`config.mk`:
```
export PLATFORM = ihp-sg13g2
export DESIGN_NAME = id_ex_operand_stage
export DESIGN_NICKNAME = d
export VERILOG_FILES = /design/src/rtl/pipe_pkg.sv /design/src/rtl/fwd_sel.sv /design/src/rtl/id_ex_operand_stage.sv
export SDC_FILE = /design/constraint.sdc
export NUM_CORES = 1
export LEC_CHECK = 0
export ABC_AREA = 1
export BUFFER_PORTS_ARGS = -buffer_cell sg13g2_buf_2
export CORE_MARGIN = 24
export CORE_UTILIZATION = 53
export DETAILED_ROUTE_END_ITERATION = 16
export PLACE_DENSITY = 0.86
export SLEW_MARGIN = 30
export SYNTH_ARGS = -nofsm -noshare
export SYNTH_HDL_FRONTEND = slang
export SYNTH_HIERARCHICAL = 1
export SYNTH_SLANG_ARGS = --single-unit
```
`constraint.sdc`:
```
create_clock -name clk -period 2.6 [get_ports clk]
set_input_delay 0.13 -clock clk [delete_from_list [all_inputs] [get_ports clk]]
set_output_delay 0.13 -clock clk [all_outputs]
set_load 0.05 [all_outputs]
```
`src/rtl/pipe_pkg.sv`:
```
// Shared encodings for the ID/EX operand stage: ALU opcodes, forward-select
// codes and the hard-wired zero register number.
package pipe_pkg;

  typedef enum logic [3:0] {
    ALU_ADD  = 4'b0000,
    ALU_SUB  = 4'b0001,
    ALU_AND  = 4'b0010,
    ALU_NOR  = 4'b0011,
    ALU_OR   = 4'b0100,
    ALU_SLT  = 4'b0101,
    ALU_BEQ  = 4'b0110,
    ALU_BNE  = 4'b0111,
    ALU_BGEZ = 4'b1111
  } alu_op_e;

  typedef enum logic [1:0] {
    FWD_REG   = 2'd0,
    FWD_EXMEM = 2'd1,
    FWD_MEMWB = 2'd2
  } fwd_sel_e;

  localparam int unsigned REG_ZERO = 0;

endpackage

```
`src/rtl/fwd_sel.sv`:
```
// Operand forwarding for one EX source register: EX/MEM beats MEM/WB beats the
// value read in ID. Register zero is never forwarded.
module fwd_sel
  import pipe_pkg::*;
#(
  parameter int DATA_W     = 32,
  parameter int REG_ADDR_W = 5
) (
  input  logic [REG_ADDR_W-1:0] src_addr,
  input  logic [DATA_W-1:0]     reg_data,
  input  logic                  exmem_reg_write,
  input  logic [REG_ADDR_W-1:0] exmem_rd,
  input  logic [DATA_W-1:0]     exmem_result,
  input  logic                  memwb_reg_write,
  input  logic [REG_ADDR_W-1:0] memwb_rd,
  input  logic [DATA_W-1:0]     memwb_result,
  output logic [DATA_W-1:0]     fwd_data
);

  localparam logic [REG_ADDR_W-1:0] ZERO_ADDR = REG_ADDR_W'(REG_ZERO);

  fwd_sel_e sel;

  always_comb begin
    sel = FWD_REG;
    if (exmem_reg_write && (exmem_rd != ZERO_ADDR) && (exmem_rd == src_addr)) begin
      sel = FWD_EXMEM;
    end else if (memwb_reg_write && (memwb_rd != ZERO_ADDR) && (memwb_rd == src_addr)) begin
      sel = FWD_MEMWB;
    end
  end

  always_comb begin
    fwd_data = reg_data;
    case (sel)
      FWD_EXMEM: fwd_data = exmem_result;
      FWD_MEMWB: fwd_data = memwb_result;
      default:   fwd_data = reg_data;
    endcase
  end

endmodule

```
`src/rtl/id_ex_operand_stage.sv`:
```
// ID/EX pipeline register with EX-stage operand forwarding, load-use hazard
// detection, bubble insertion and a saturating stall-bubble counter.
module id_ex_operand_stage
  import pipe_pkg::*;
#(
  parameter int DATA_W     = 32,
  parameter int REG_ADDR_W = 5,
  parameter int CNT_W      = 16
) (
  input  logic                  clk,
  input  logic                  reset,
  input  logic                  id_valid,
  input  logic [DATA_W-1:0]     id_rs_data,
  input  logic [DATA_W-1:0]     id_rt_data,
  input  logic [DATA_W-1:0]     id_imm,
  input  logic [REG_ADDR_W-1:0] id_rs,
  input  logic [REG_ADDR_W-1:0] id_rt,
  input  logic [REG_ADDR_W-1:0] id_rd,
  input  logic [3:0]            id_alu_ctrl,
  input  logic                  id_alu_src,
  input  logic                  id_reg_dst,
  input  logic                  id_reg_write,
  input  logic                  id_mem_read,
  input  logic                  id_mem_write,
  input  logic                  id_mem_to_reg,
  input  logic                  id_branch,
  input  logic                  flush,
  input  logic                  exmem_reg_write,
  input  logic [REG_ADDR_W-1:0] exmem_rd,
  input  logic [DATA_W-1:0]     exmem_result,
  input  logic                  memwb_reg_write,
  input  logic [REG_ADDR_W-1:0] memwb_rd,
  input  logic [DATA_W-1:0]     memwb_result,
  output logic                  stall,
  output logic                  ex_valid,
  output logic [DATA_W-1:0]     alu_entr1,
  output logic [DATA_W-1:0]     alu_entr2,
  output logic [3:0]            alu_ctrl,
  output logic [DATA_W-1:0]     ex_store_data,
  output logic [REG_ADDR_W-1:0] ex_dest,
  output logic                  ex_reg_write,
  output logic                  ex_mem_read,
  output logic                  ex_mem_write,
  output logic                  ex_mem_to_reg,
  output logic                  ex_branch,
  output logic [CNT_W-1:0]      stall_count
);

  localparam logic [REG_ADDR_W-1:0] ZERO_ADDR = REG_ADDR_W'(REG_ZERO);

  typedef struct packed {
    logic                  valid;
    logic [REG_ADDR_W-1:0] rs;
    logic [REG_ADDR_W-1:0] rt;
    logic [REG_ADDR_W-1:0] dest;
    logic [DATA_W-1:0]     rs_data;
    logic [DATA_W-1:0]     rt_data;
    logic [DATA_W-1:0]     imm;
    logic [3:0]            alu_ctrl;
    logic                  alu_src;
    logic                  reg_write;
    logic                  mem_read;
    logic                  mem_write;
    logic                  mem_to_reg;
    logic                  branch;
  } ex_regs_t;

  ex_regs_t          ex_q, ex_d;
  logic [CNT_W-1:0]  stall_count_q, stall_count_d;
  logic              uses_rt;
  logic              hazard;
  logic [DATA_W-1:0] fwd_rs, fwd_rt;

  // An immediate-form ALU op ignores rt, so a pending load into rt is harmless.
  assign uses_rt = !id_alu_src || id_mem_write || id_branch;
  assign hazard  = ex_q.valid && ex_q.mem_read && (ex_q.dest != ZERO_ADDR) && id_valid &&
                   ((ex_q.dest == id_rs) || ((ex_q.dest == id_rt) && uses_rt));
  assign stall   = hazard && !flush;

  always_comb begin
    ex_d          = '0;
    ex_d.alu_ctrl = 4'(ALU_ADD);
    if (!flush && !stall) begin
      ex_d.valid      = id_valid;
      ex_d.rs         = id_rs;
      ex_d.rt         = id_rt;
      ex_d.dest       = id_reg_dst ? id_rd : id_rt;
      ex_d.rs_data    = id_rs_data;
      ex_d.rt_data    = id_rt_data;
      ex_d.imm        = id_imm;
      ex_d.alu_ctrl   = id_alu_ctrl;
      ex_d.alu_src    = id_alu_src;
      ex_d.reg_write  = id_reg_write;
      ex_d.mem_read   = id_mem_read;
      ex_d.mem_write  = id_mem_write;
      ex_d.mem_to_reg = id_mem_to_reg;
      ex_d.branch     = id_branch;
    end
  end

  always_comb begin
    stall_count_d = stall_count_q;
    if (stall && (stall_count_q != {CNT_W{1'b1}})) begin
      stall_count_d = stall_count_q + CNT_W'(1);
    end
  end

  always_ff @(posedge clk) begin
    if (reset) begin
      ex_q          <= '0;
      stall_count_q <= '0;
    end else begin
      ex_q          <= ex_d;
      stall_count_q <= stall_count_d;
    end
  end

  fwd_sel #(.DATA_W(DATA_W), .REG_ADDR_W(REG_ADDR_W)) u_fwd_rs (
    .src_addr        (ex_q.rs),
    .reg_data        (ex_q.rs_data),
    .exmem_reg_write (exmem_reg_write),
    .exmem_rd        (exmem_rd),
    .exmem_result    (exmem_result),
    .memwb_reg_write (memwb_reg_write),
    .memwb_rd        (memwb_rd),
    .memwb_result    (memwb_result),
    .fwd_data        (fwd_rs)
  );

  fwd_sel #(.DATA_W(DATA_W), .REG_ADDR_W(REG_ADDR_W)) u_fwd_rt (
    .src_addr        (ex_q.rt),
    .reg_data        (ex_q.rt_data),
    .exmem_reg_write (exmem_reg_write),
    .exmem_rd        (exmem_rd),
    .exmem_result    (exmem_result),
    .memwb_reg_write (memwb_reg_write),
    .memwb_rd        (memwb_rd),
    .memwb_result    (memwb_result),
    .fwd_data        (fwd_rt)
  );

  assign ex_valid      = ex_q.valid;
  assign alu_entr1     = fwd_rs;
  assign alu_entr2     = ex_q.alu_src ? ex_q.imm : fwd_rt;
  assign alu_ctrl      = ex_q.alu_ctrl;
  assign ex_store_data = fwd_rt;
  assign ex_dest       = ex_q.dest;
  assign ex_reg_write  = ex_q.reg_write;
  assign ex_mem_read   = ex_q.mem_read;
  assign ex_mem_write  = ex_q.mem_write;
  assign ex_mem_to_reg = ex_q.mem_to_reg;
  assign ex_branch     = ex_q.branch;
  assign stall_count   = stall_count_q;

endmodule

```
======== Word level (Yosys, flattened, before mapping) ========
Index checks and enable logic that the tools add are counted.
storage, ports and cells
  bits in registers ....................... 138
  output and inout port bits .............. 128
cells by class
  add/sub/neg operators ................... 1
  eq/ne operators ......................... 11
  multiplexer cells ....................... 8
  bitwise operators ....................... 1
  reduce and logical (&&, ||, !) cells .... 24
operators with widths
  cell                                                             count
  32-bit case mux with 2 select lines                              2
  32-bit two-way mux                                               1
  5-bit == test                                                    6
  16-bit by 1-bit adder with 16-bit output, second input constant  1
  16-bit != test, second input constant                            1
  5-bit nonzero test                                               3
  1-bit logical AND                                                14
  2-bit two-way mux                                                4
  5-bit two-way mux                                                1
  2-bit by 1-bit == test with 1-bit output, second input constant  2
  2-bit == test, second input constant                             2
  1-bit logical NOT                                                3
  1-bit logical OR                                                 3
  2-bit OR reduction                                               1
  1-bit inverter                                                   1

======== Depth between registers and ports, before layout ========
Gate-level depths: netlist of run 1.
  depth after elaboration ................. 11
  depth in mapped cells ................... 13
  depth with buffers taken out ............ 12

======== Cells and area by module ========
The synthesis of run 1 kept the hierarchy.
by module, submodules not included
  module               instances  cells each  area an instance (um^2)  seq. area each (um^2)
  id_ex_operand_stage  1          460         9859.3                   6760.5
  fwd_sel              2          195         1945.0                   0.0

======== Worst setup path before layout of run 1 ========
Ideal clock, no wire load.
  path kind ............................... flip-flop to output port
  start point ............................. register ex_q[113] in the netlist's numbering
  end point ............................... output alu_entr2[11]
  arrival time ............................ 1.518 ns
  slack ................................... 0.952 ns
  cell stages (with the launch flop) ...... 11
  buffers on the path ..................... 2
  cell sequence ........................... dfrbpq_1 > inv_4 > nand2_2 > nand3_1 > nor2_2 > nand3_1 > buf_8 > buf_16 > nand3_1 > nand3_1 > mux2_1
on the way
  longest elaborated chain between the ends .. 7
  elaborated cells on any way between the ends .. 10
RTL lines
  what                                                                              RTL line                    text
  start: declaration                                                                id_ex_operand_stage.sv:68   ex_regs_t ex_q, ex_d;
  start signal: assignment                                                          id_ex_operand_stage.sv:110  ex_q <= '0;
  start signal: assignment                                                          id_ex_operand_stage.sv:113  ex_q <= ex_d;
  5-bit == test                                                                     fwd_sel.sv:28               end else if (memwb_reg_write && (memwb_rd != ZERO_ADDR) && (memwb_rd == src_addr)) begin
  1-bit logical AND                                                                 fwd_sel.sv:28
  2-bit two-way mux                                                                 fwd_sel.sv:28
  2-bit two-way mux (*)                                                             fwd_sel.sv:26               if (exmem_reg_write && (exmem_rd != ZERO_ADDR) && (exmem_rd == src_addr)) begin
  2-bit == test / 2-bit by 1-bit == test with 1-bit output (equally long branches)  fwd_sel.sv:35               case (sel)
  32-bit case mux with 2 select lines (*)                                           fwd_sel.sv:35
  net ex_store_data[11]                                                             id_ex_operand_stage.sv:39   output logic [DATA_W-1:0] ex_store_data,
  32-bit two-way mux (*)                                                            id_ex_operand_stage.sv:144  assign alu_entr2 = ex_q.alu_src ? ex_q.imm : fwd_rt;
  end: declaration                                                                  id_ex_operand_stage.sv:37   output logic [DATA_W-1:0] alu_entr2,
The timed path passes the listed nets; every way through them passes the cells marked *.

======== Worst setup path in the final report of run 1 ========
  start point ............................. register ex_q (netlist bit ex_dest[4])
  end point ............................... register ex_q (netlist bit ex_dest[3])
on the way
  longest elaborated chain between the ends .. 9
  elaborated cells on any way between the ends .. 13
RTL lines
  what                                                          RTL line                                              text
  5-bit == test / 5-bit nonzero test (equally long branches)    id_ex_operand_stage.sv:77, id_ex_operand_stage.sv:76
  1-bit logical AND (on tied branches)                          id_ex_operand_stage.sv:77, id_ex_operand_stage.sv:76
  1-bit logical OR / 1-bit logical AND (equally long branches)  id_ex_operand_stage.sv:77, id_ex_operand_stage.sv:76
  1-bit logical AND (*)                                         id_ex_operand_stage.sv:76                             assign hazard = ex_q.valid && ex_q.mem_read && (ex_q.dest != ZERO_ADDR) && id_valid &&
  1-bit logical AND (*)                                         id_ex_operand_stage.sv:78                             assign stall = hazard && !flush;
  1-bit logical NOT (*)                                         id_ex_operand_stage.sv:83                             if (!flush && !stall) begin
  1-bit logical AND (*)                                         id_ex_operand_stage.sv:83
  1-bit inverter (no line) (*)                                  -
  2-bit OR reduction (no line) (*)                              -
Mark *: on every way between the ends. The rest lies on a longest branch, timed or not.
A chain may end at the register's enable or synchronous reset.

==> results of run 1 <==
## Yosys cell counts (2+ instances only)
master	instances	area, um^2
nor2b_1	124	1120
buf_4	7	102
nor2_1	34	247
buf_1	35	254
nand2_2	8	87.1
buf_16	8	363
a22oi_1	3	32.5
nand2_1	59	428
xnor2_1	11	160
nor2_2	2	21.8
inv_2	4	29.0
nand4_1	3	32.7
o21ai_1	2	18.1
dfrbpq_1	138	6760
xor2_1	3	43.5
mux2_1	32	581
inv_4	2	21.8
inv_1	34	185
nor2b_2	2	25.4
and2_1	3	27.2
nand3_1	280	2540
buf_2	15	136
buf_8	8	189
nor3_1	4	36.3
nand2b_1	3	27.2
nor3_2	3	49.0
a21oi_1	18	163
a221oi_1	2	29.0
## timing repair
action,CTS,global route
endpoints found under the hold margin,128,0
hold buffers,130,0
gates resized for setup,0,0
## power breakdown
group	internal [mW]	total [mW]	switching (mW)
registers	2.96	2.98	0.0226
clock network	1.83	2.69	0.857
logic	0.341	0.776	0.435
total	5.13	6.45	1.31
## how the worst max path moves through the flow
stage / to / cells after the start / startpoint / slack (ps)
2_1_floorplan: alu_entr2[11] / 10 / ex_q[113]$_SDFF_PP0_ / 950
3_3_place_gp: ex_q[23]$_SDFF_PP0_ / 10 / ex_dest[3]$_SDFF_PP0_ / 800
3_5_place_dp: ex_q[55]$_SDFF_PP0_ / 11 / ex_dest[0]$_SDFF_PP0_ / 690
4_1_cts: alu_entr2[4] / 10 / ex_q[111]$_SDFF_PP0_ / 290
5_1_grt: alu_entr2[0] / 11 / ex_q[112]$_SDFF_PP0_ / 40
6_report: ex_dest[3]$_SDFF_PP0_ / 12 / ex_dest[4]$_SDFF_PP0_ / 220
## tightest hold or removal path, cell delays in order
cell and delay, ps:
buf_2 80, nand2_1 60, a21oi_1 80
## logic make-up after synthesis
family,Yosys count
AND/OR/NAND/NOR,526
flip-flops,138
buffers and inverters,113
multiplexers,32
AO/OA/AOI/OAI,26
XOR/XNOR,14
other,1
## cell type report
class                      count  area, um^2  share of cell area, %
clock buffer                  49        1500                   7.17
clock inverter                10        54.4                  0.260
inverter                      40         236                   1.12
multi-input combinational    598        5700                   27.2
sequential                   138        6760                   32.2
tie                          138        1000                   4.78
timing repair buffer         541        5710                   27.2
## per-stage QoR
| stage | total power [mW] | cell area [um^2] | cells | setup slack (ps) |
|---|---|---|---|---|
| 2_1_floorplan | 3.37 | 14700 | 987 | 952 |
| 3_3_place_gp | 3.59 | 17300 | 1325 | 799 |
| 3_5_place_dp | 3.60 | 17300 | 1325 | 693 |
| 4_1_cts | 6.33 | 21000 | 1514 | 293 |
| 5_1_grt | 6.58 | 21000 | 1514 | 36.6 |
| 6_report | 6.45 | 21000 | 1514 | 215 |
## metal layers
| layer | vias to the layer above | global-route usage (%) |
|---|---|---|
| Metal1 | 4145 | - |
| Metal2 | 4379 | 41.6 |
| Metal3 | 749 | 20.4 |
| Metal4 | 12 | 2.34 |
| Metal5 | - | 0.0627 |
==> qor.csv, run 1 <==
metric,value,unit
status,"finished, violations left",
failing checks,max-fanout violations,
chip width,209,um
RSZ-0062 raised after global routing,false,
Hold Path End,ex_dest[0]$_SDFF_PP0_,
simple-gate portion of the synthesized area,33.9,%
CP Buf/Inv Count,4,
setup TNS,0,ps
crit path max-delay cell type,dlygate4sd3_1,
CTS sink cnt,138,
# nets final,1708,
Syn Std Cell Area,13700,um^2
HPWL after DPL,32.9,mm
Metal4 WL,5.75,mm
number of vias per cell,6.13,
mux contribution to synthesized area,4.22,%
Leak,462,nW
clock latency on the worst-skew pair,370,ps
Compound-Gate Fraction of Synth Area,1.87,%
Reg with most FFs,ex_q,
worst r2r path cells,12,
Final Critical Period,2380,ps
Slew @ Worst Pin,444,ps
Metal2 wire length,27.3,mm
tap cells,0,
CTS H-tree depth,5,
drt drc,0,
routability cong.,0.609,
Die ar.,43700,um^2
CP cell instances,"inv_1, nand2_1, o21ai_1, a221oi_1, nand4_1, nand2_1, nand3_1, nand3_1, buf_1, buf_1, a21oi_1, dlygate4sd3_1",
fin. max-slew vios,0,
root buffer cell,buf_8,
Critical Path Source Type,flip-flop,
Syn Area/Cell,16.2,um^2
post-DR wirelength/cell,35.0,um
crit path DAT,2630,ps
synthesized flop and latch total,138,
share of cells above drive strength 1,26.6,%
peak fanout along the critical path,8,
Core Region,24900,um^2
Metal3 WL,19.9,mm
R2R Path End,ex_dest[3]$_SDFF_PP0_,
Area growth syn-to-layout,52.5,%
Max Freq,419,MHz
maxcap violations,0,
CTS Buffer Depth,3,
largest net degree at the start of global routing,17,
"most common cell after layout, fill and taps aside",buf_2,
Initial Util,55.2,%
TritonCTS clock tree,done,
GR Util All Layers,15.4,%
critical path data required time,2840,ps
crit path capture type,flip-flop,
final antenna-violating net count,0,
CTS buffer count,49,
drt initial violations,1030,
XOR/XNOR Fraction of Synth Area,1.48,%
HP Class,primary input to flip-flop,
most frequent cells in the layout,"buf_2 (332), nand3_1 (280), dfrbpq_1 (138), tiehi (138), dlygate4sd3_1 (130)",
Hold Path Depth,3,
Worst VDD drop,4600,uV
Clock transition at path regs,30,ps
row cnt,41,
Antenna Cells,0,
most common flop cell mapped by yosys,dfrbpq_1,
Hold Fails Final Rpt,0,
R2R setup slack,220,ps
final hold slack,35.1,ps
hold path start,id_reg_dst,
R2R Path Start,ex_dest[4]$_SDFF_PP0_,
final-report setup violation count,0,
WL final,53.0,mm
Ys Warns,5,
antenna violations before repair,1,
max-fanout violation count,1,
number of I/O port buffers,329,
Fillers,819,
PD cells,307,nW/um^2
remaining global-route overflow,0,
critical path's top delay family,buffers and inverters,
Rel. slew slack,82.3,%
WS Path Type,flip-flop to flip-flop,
TritonRoute pass-1 iters,5,
first-pass GRT wire length,74.6,mm
largest family of logic cells by synthesized area,simple AND/OR/NAND/NOR gates,
top layer in use,Metal5,
fin crit share,91.7,%
Die H,209,um
Vias,9285,
Layout Skew,10.7,ps
max reg flops,107,
Post-Syn Instances,850,
post-synthesis cell type count,31,
vias in the first global route,8812,
register area share after synthesis,49.2,%
final core occ,84.1,%
Setup Buffers After CTS,0,
Top Ports,330,
Crit path largest cell delay,430,ps
No activity file was read; power rests on OpenSTA's default activity.
==> inputs of run 2 (changes only) <==
ABC_AREA = not set   (was 1)
==> qor.csv, run 2 <==
metric,value,unit,change
"most common cell after layout, fill and taps aside",buf_2,,unchanged
Clock transition at path regs,30,ps,about the same
Synth area leaders,"dfrbpq_1 (49%), mux2_1 (21%), nor2_1 (7.3%)",,"was dfrbpq_1 (49%), nand3_1 (18%), nor2b_1 (8.2%)"
final antenna-violating net count,0,,unchanged
CTS H-tree depth,5,,unchanged
critical path data required time,2470,ps,was 2840 ps
final-report setup violation count,0,,unchanged
sequential power share,46.6,%,was 46.2%
chip width,210,um,was 209 um
peak fanout along the critical path,8,,unchanged
"count leader, synth",mux2_1,,was nand3_1
number of vias per cell,5.71,,was 6.13
post-DR wirelength/cell,34.4,um,was 35.0 um
antenna violations before repair,0,,was 1
register area share after synthesis,48.5,%,was 49.2%
largest net degree at the start of global routing,17,,unchanged
Die H,210,um,was 209 um
CTS buffer count,49,,unchanged
Antenna Cells,0,,unchanged
GR Util All Layers,14.2,%,was 15.4%
Initial Util,54.3,%,was 55.2%
Reg with most FFs,ex_q,,unchanged
vias in the first global route,7868,,was 8812
Syn Std Cell Area,13900,um^2,was 13700 um^2
final core occ,82.0,%,was 84.1%
crit path capture type,primary output,,was flip-flop
setup TNS,0,ps,unchanged
Post-Syn Instances,754,,was 850
Leak,511,nW,was 462 nW
Critical Path Source Type,flip-flop,,unchanged
Sw Share,19.9,%,was 20.4%
post-synthesis cell type count,32,,was 31
Yosys top cell area share,48.5,%,was 49.2%
RSZ-0062 raised after global routing,false,,unchanged
CTS sink cnt,138,,unchanged
TritonCTS clock tree,done,,unchanged
DP Area,17400,um^2,was 17300 um^2
first-pass GRT wire length,68.4,mm,was 74.6 mm
final instance area,21100,um^2,was 21000 um^2
maxcap violations,0,,unchanged
root buffer cell,buf_8,,unchanged
Fillers,821,,was 819
number of I/O port buffers,329,,unchanged
remaining global-route overflow,0,,unchanged
Max Freq,439,MHz,was 419 MHz
WL final,48.4,mm,was 53.0 mm
drt initial violations,754,,was 1030
HPWL after DPL,30.1,mm,was 32.9 mm
Syn Area/Cell,18.5,um^2,was 16.2 um^2
Yosys top cell by area,dfrbpq_1,,unchanged
Hold Fails Final Rpt,0,,unchanged
WS Path Type,flip-flop to primary output,,was flip-flop to flip-flop
clock latency on the worst-skew pair,370,ps,about the same
synthesized flop and latch total,138,,unchanged
Rel. slew slack,79.0,%,was 82.3%
tap cells,0,,unchanged
Finished Layout Cells,1407,,was 1514
fin crit share,87.5,%,was 91.7%
most common flop cell mapped by yosys,dfrbpq_1,,unchanged
Total Power,6.40,mW,was 6.45 mW
Slew @ Worst Pin,528,ps,was 444 ps
failing checks,max-fanout violations,,unchanged
Worst VDD drop,8800,uV,was 4600 uV
TritonRoute pass-1 iters,4,,was 5
Core Region,25700,um^2,was 24900 um^2
HP Class,primary input to flip-flop,,unchanged
Clk pwr share,41.8,%,about the same
Vias,8035,,was 9285
status,"finished, violations left",,unchanged
PD cells,304,nW/um^2,was 307 nW/um^2
fin. max-slew vios,0,,unchanged
routability cong.,0.630,,was 0.609
Top Ports,330,,unchanged
Die ar.,44200,um^2,was 43700 um^2
# nets final,1601,,was 1708
Commonest cells post-synth,"mux2_1 (163), nor2_1 (141), dfrbpq_1 (138)",,"was nand3_1 (280), dfrbpq_1 (138), nor2b_1 (124)"
row cnt,42,,was 41
Ys Warns,5,,unchanged
CTS Buffer Depth,3,,unchanged
Post-CTS Resized,0,,unchanged
drt drc,0,,unchanged
share of cells above drive strength 1,29.2,%,was 26.6%
Area growth syn-to-layout,51.1,%,was 52.5%
max reg flops,107,,unchanged
crit path DAT,2150,ps,was 2630 ps
DP Cell Count,1222,,was 1325
most frequent cells in the layout,"buf_2 (340), mux2_1 (163), nor2_1 (141)",,"was buf_2 (332), nand3_1 (280), dfrbpq_1 (138), tiehi (138), dlygate4sd3_1 (130)"
Layout Skew,8.55,ps,was 10.7 ps
combinational share of power,11.6,%,was 12.0%
max-fanout violation count,1,,unchanged
Int Pwr,5.13,mW,about the same
Final Critical Period,2280,ps,was 2380 ps
switching power,1.27,mW,was 1.31 mW
## run 2: final timing paths
| kind | slack (ps) | endpoint | from | cells past startpoint |
|---|---|---|---|---|
| worst max-delay path | 320 | alu_entr2[27] | ex_q[115]$_SDFF_PP0_ | 9 |
| worst min-delay path | 150 | ex_dest[1]$_SDFF_PP0_ | id_reg_dst | 4 |
| worst max register to register | 600 | ex_q[18]$_SDFF_PP0_ | ex_dest[4]$_SDFF_PP0_ | 8 |
| worst min register to register | 340 | stall_count[15]$_SDFFE_PP0P_ | stall_count[15]$_SDFFE_PP0P_ | 2 |
## run 2: area by class of cell
class / count / area, um^2 / area share [%]
Clock buffer: 49 / 1500 / 7.14
Clock inverter: 10 / 54.4 / 0.258
Inverter: 124 / 675 / 3.20
Multi-Input combinational cell: 437 / 5570 / 26.4
Sequential cell: 138 / 6760 / 32.1
Tie cell: 138 / 1000 / 4.76
Timing Repair Buffer: 511 / 5500 / 26.1
## run 2: critical path, cell delays in order, from the launching register on
cell and delay [ps]:
dfrbpq_1 200, xor2_1 130, nor3_2 100, and4_1 190
buf_2 180, buf_1 260, mux2_1 220, mux2_1 170
mux2_1 170, buf_2 150
## run 2: power groups by stage
stage / logic, mW / registers (mW) / clock network [mW]
after floorplan: 0.362 / 3.00 / 0
after global placement: 0.559 / 3.00 / 0
after detailed placement: 0.571 / 3.00 / 0
after CTS: 0.701 / 2.98 / 2.64
after global routing: 0.783 / 2.98 / 2.80
final: 0.742 / 2.98 / 2.68
## run 2: per-stage QoR
step	setup WS [ps]	hold slack, ps
2_1_floorplan	1030	214
3_3_place_gp	673	277
3_5_place_dp	599	279
4_1_cts	335	94.8
5_1_grt	177	141
6_report	324	151
## run 2: per-layer routing
layer	track usage [%]	wire length, um
Metal2	39.0	26000
Metal3	18.3	18100
Metal5	0	13
Metal4	2.23	4240
## run 2: logic make-up (layout without fill, tap and decap cells)
| family | count (synthesis) | after routing | share of synthesized area (%) |
|---|---|---|---|
| xor+xnor | 26 | 26 | 2.71 |
| buf+inv | 178 | 694 | 11.5 |
| compound gates | 31 | 31 | 2.27 |
| simple gates | 213 | 213 | 13.2 |
| other cells | 1 | 138 | 0.0521 |
| flops | 138 | 138 | 48.5 |
| mux | 167 | 167 | 21.8 |
## run 2: timing repair
| action | in CTS | in global routing |
|---|---|---|
| setup buffers | 0 | 0 |
| endpoints found under the hold margin | 124 | 0 |
| hold buffers | 126 | 0 |
==> inputs of run 3 (changes only) <==
--- a/config.mk
+++ b/config.mk
@@ -6,4 +6,5 @@
 export NUM_CORES = 1
 export LEC_CHECK = 0
+export ABC_AREA = 1
 export BUFFER_PORTS_ARGS = -buffer_cell sg13g2_buf_2
 export CORE_MARGIN = 24
==> constraint.sdc (replaced) <==
create_clock -name clk -period 2.6 [get_ports clk]
set_input_delay 0.52 -clock clk [delete_from_list [all_inputs] [get_ports clk]]
set_output_delay 0.52 -clock clk [all_outputs]
set_load 0.05 [all_outputs]
==> qor.csv, run 3 (same netlist as run 1, synthesis figures left out) <==
metric,value,unit,change
CP Buf/Inv Count,5,,was 3
setup TNS,0,ps,unchanged
failing checks,max-fanout violations,,unchanged
Reg with most FFs,ex_q,,unchanged
Fillers,1049,,was 821
top layer in use,Metal4,,was Metal5
Critical Path Source Type,primary input,,was flip-flop
TritonCTS clock tree,done,,unchanged
largest net degree at the start of global routing,17,,unchanged
status,"finished, violations left",,unchanged
Max Freq,413,MHz,was 439 MHz
CP cell instances,"buf_2, inv_2, nand2_2, nand3_1, nor2_2, nand3_1, buf_1, buf_1, nand3_1, nand3_1, mux2_1, buf_2",,"was xor2_1, nor3_2, and4_1, buf_2, buf_1, mux2_1, mux2_1, mux2_1, buf_2"
Clock transition at path regs,30,ps,about the same
share of cells above drive strength 1,29.9,%,was 29.2%
PD cells,326,nW/um^2,was 304 nW/um^2
RSZ-0062 raised after global routing,false,,unchanged
WS Path Type,primary input to primary output,,was flip-flop to primary output
Rel. slew slack,86.8,%,was 79.0%
drt initial violations,579,,was 754
tap cells,0,,unchanged
Hold Fails Final Rpt,0,,unchanged
CTS sink cnt,138,,unchanged
crit path max-delay cell type,buf_1,,unchanged
most frequent cells in the layout,"buf_2 (338), nand3_1 (280), dfrbpq_1 (138), tiehi (138), nor2b_1 (124)",,"was buf_2 (340), mux2_1 (163), nor2_1 (141)"
max reg flops,107,,unchanged
WL final,40.8,mm,was 48.4 mm
drt drc,0,,unchanged
Antenna Cells,0,,unchanged
fin crit share,93.0,%,was 87.5%
Layout Skew,6.50,ps,was 8.55 ps
clock latency on the worst-skew pair,370,ps,about the same
GR Util All Layers,12.0,%,was 14.2%
TritonRoute pass-1 iters,5,,was 4
HPWL after DPL,32.9,mm,was 30.1 mm
vias in the first global route,7612,,was 7868
crit path DAT,1900,ps,was 2150 ps
post-DR wirelength/cell,29.2,um,was 34.4 um
Metal4 WL,2.49,mm,was 4.24 mm
critical path data required time,2080,ps,was 2470 ps
maxcap violations,0,,unchanged
Worst VDD drop,5510,uV,was 8800 uV
CTS buffer count,49,,unchanged
HP Class,primary input to flip-flop,,unchanged
Metal2 wire length,21.0,mm,was 26.0 mm
crit path capture type,primary output,,unchanged
CTS Hold Bufs,0,,was 126
final antenna-violating net count,0,,unchanged
final-report setup violation count,0,,unchanged
Metal3 WL,17.3,mm,was 18.1 mm
Leak,516,nW,was 511 nW
chip width,209,um,was 210 um
fin. max-slew vios,0,,unchanged
first-pass GRT wire length,59.0,mm,was 68.4 mm
routability cong.,0.623,,was 0.630
number of vias per cell,5.62,,was 5.71
Slew @ Worst Pin,332,ps,was 528 ps
"most used cell, CP",nand3_1,,was mux2_1
Initial Util,55.2,%,was 54.3%
Final Critical Period,2420,ps,was 2280 ps
"most common cell after layout, fill and taps aside",buf_2,,unchanged
Crit path largest cell delay,190,ps,was 260 ps
remaining global-route overflow,0,,unchanged
row cnt,41,,was 42
Vias,7863,,was 8035
Core Region,24900,um^2,was 25700 um^2
Top Ports,330,,unchanged
max-fanout violation count,1,,unchanged
CTS H-tree depth,5,,unchanged
number of I/O port buffers,329,,unchanged
peak fanout along the critical path,8,,unchanged
Die H,209,um,was 210 um
DP Cell Count,1338,,was 1222
Finished Layout Cells,1398,,was 1407
root buffer cell,buf_8,,unchanged
antenna violations before repair,0,,unchanged
Die ar.,43700,um^2,was 44200 um^2
critical path's top delay family,buffers and inverters,,unchanged
Area growth syn-to-layout,38.7,%,was 51.1%
# nets final,1592,,was 1601
CTS Buffer Depth,3,,unchanged
==> run 3: cell types whose count changed in the layout (fill, tap and decap cells not counted), sizes merged, moves of 13 or more <==
cell | before | now
nor2b | 5 | 126
nor2 | 141 | 36
mux2 | 167 | 32
dlygate4sd3 | 126 | 0
nand3 | 5 | 280
inv | 134 | 50
nand2 | 10 | 67
xor2 | 16 | 3
buf | 434 | 474
==> run 3: final cells by class <==
cell class	count	area (um^2)	area share, %
inverters	40	236	1.24
clock buffers	49	1500	7.88
multi-input cells	598	5700	29.9
repair buffers	425	3820	20.0
flip-flops and latches	138	6760	35.4
tie cells	138	1000	5.25
clock inverters	10	54.4	0.285
==> run 3: worst register-to-register path, delay by kind of cell, from the launching register on <==
kind,cells,stage delay (ps)
buffers and inverters,1,200
AND/OR/NAND/NOR,9,1350
flip-flops,1,220
AO/OA/AOI/OAI,1,70
==> run 3: stage by stage <==
step	utilization, %	area, um^2	power (mW)	hold WS (ps)	setup slack (ps)
after CTS	76.5	19100	6.22	281	162
after floorplan	-	14700	3.37	420	239
final	76.5	19100	6.22	301	181
after detailed placement	70.2	17500	3.61	298	178
after global routing	76.5	19100	6.37	274	4.65
after global placement	70.2	17500	3.60	293	232
==> run 3: what timing repair did <==
item | 4_1_cts | 5_1_grt
resized for setup | 0 | 0
setup endpoints to repair | 0 | 1
setup buffers | 0 | 1
==> run 3: final timing paths <==
kind,cells after the start,endpoint,slack [ps],start
max,12,alu_entr2[8],180,exmem_rd[0]
min,2,alu_ctrl[3]$_SDFF_PP0_,300,id_alu_ctrl[3]
max reg2reg,11,stall_count[5]$_SDFFE_PP0P_,620,stall_count[1]$_SDFFE_PP0P_
min reg2reg,2,stall_count[6]$_SDFFE_PP0P_,300,stall_count[6]$_SDFFE_PP0P_
==> run 3: report_power, final <==
group / total [mW] / switching [mW] / internal, mW
Combinational: 0.624 / 0.379 / 0.244
Sequential: 2.98 / 0.0192 / 2.96
Clock: 2.62 / 0.782 / 1.83
==> run 3: layer usage <==
metal	GRT usage, %	vias up
Metal1	-	3919
Metal2	30.5	3561
Metal3	18.1	383
Metal4	0.747	0
Metal5	0	-
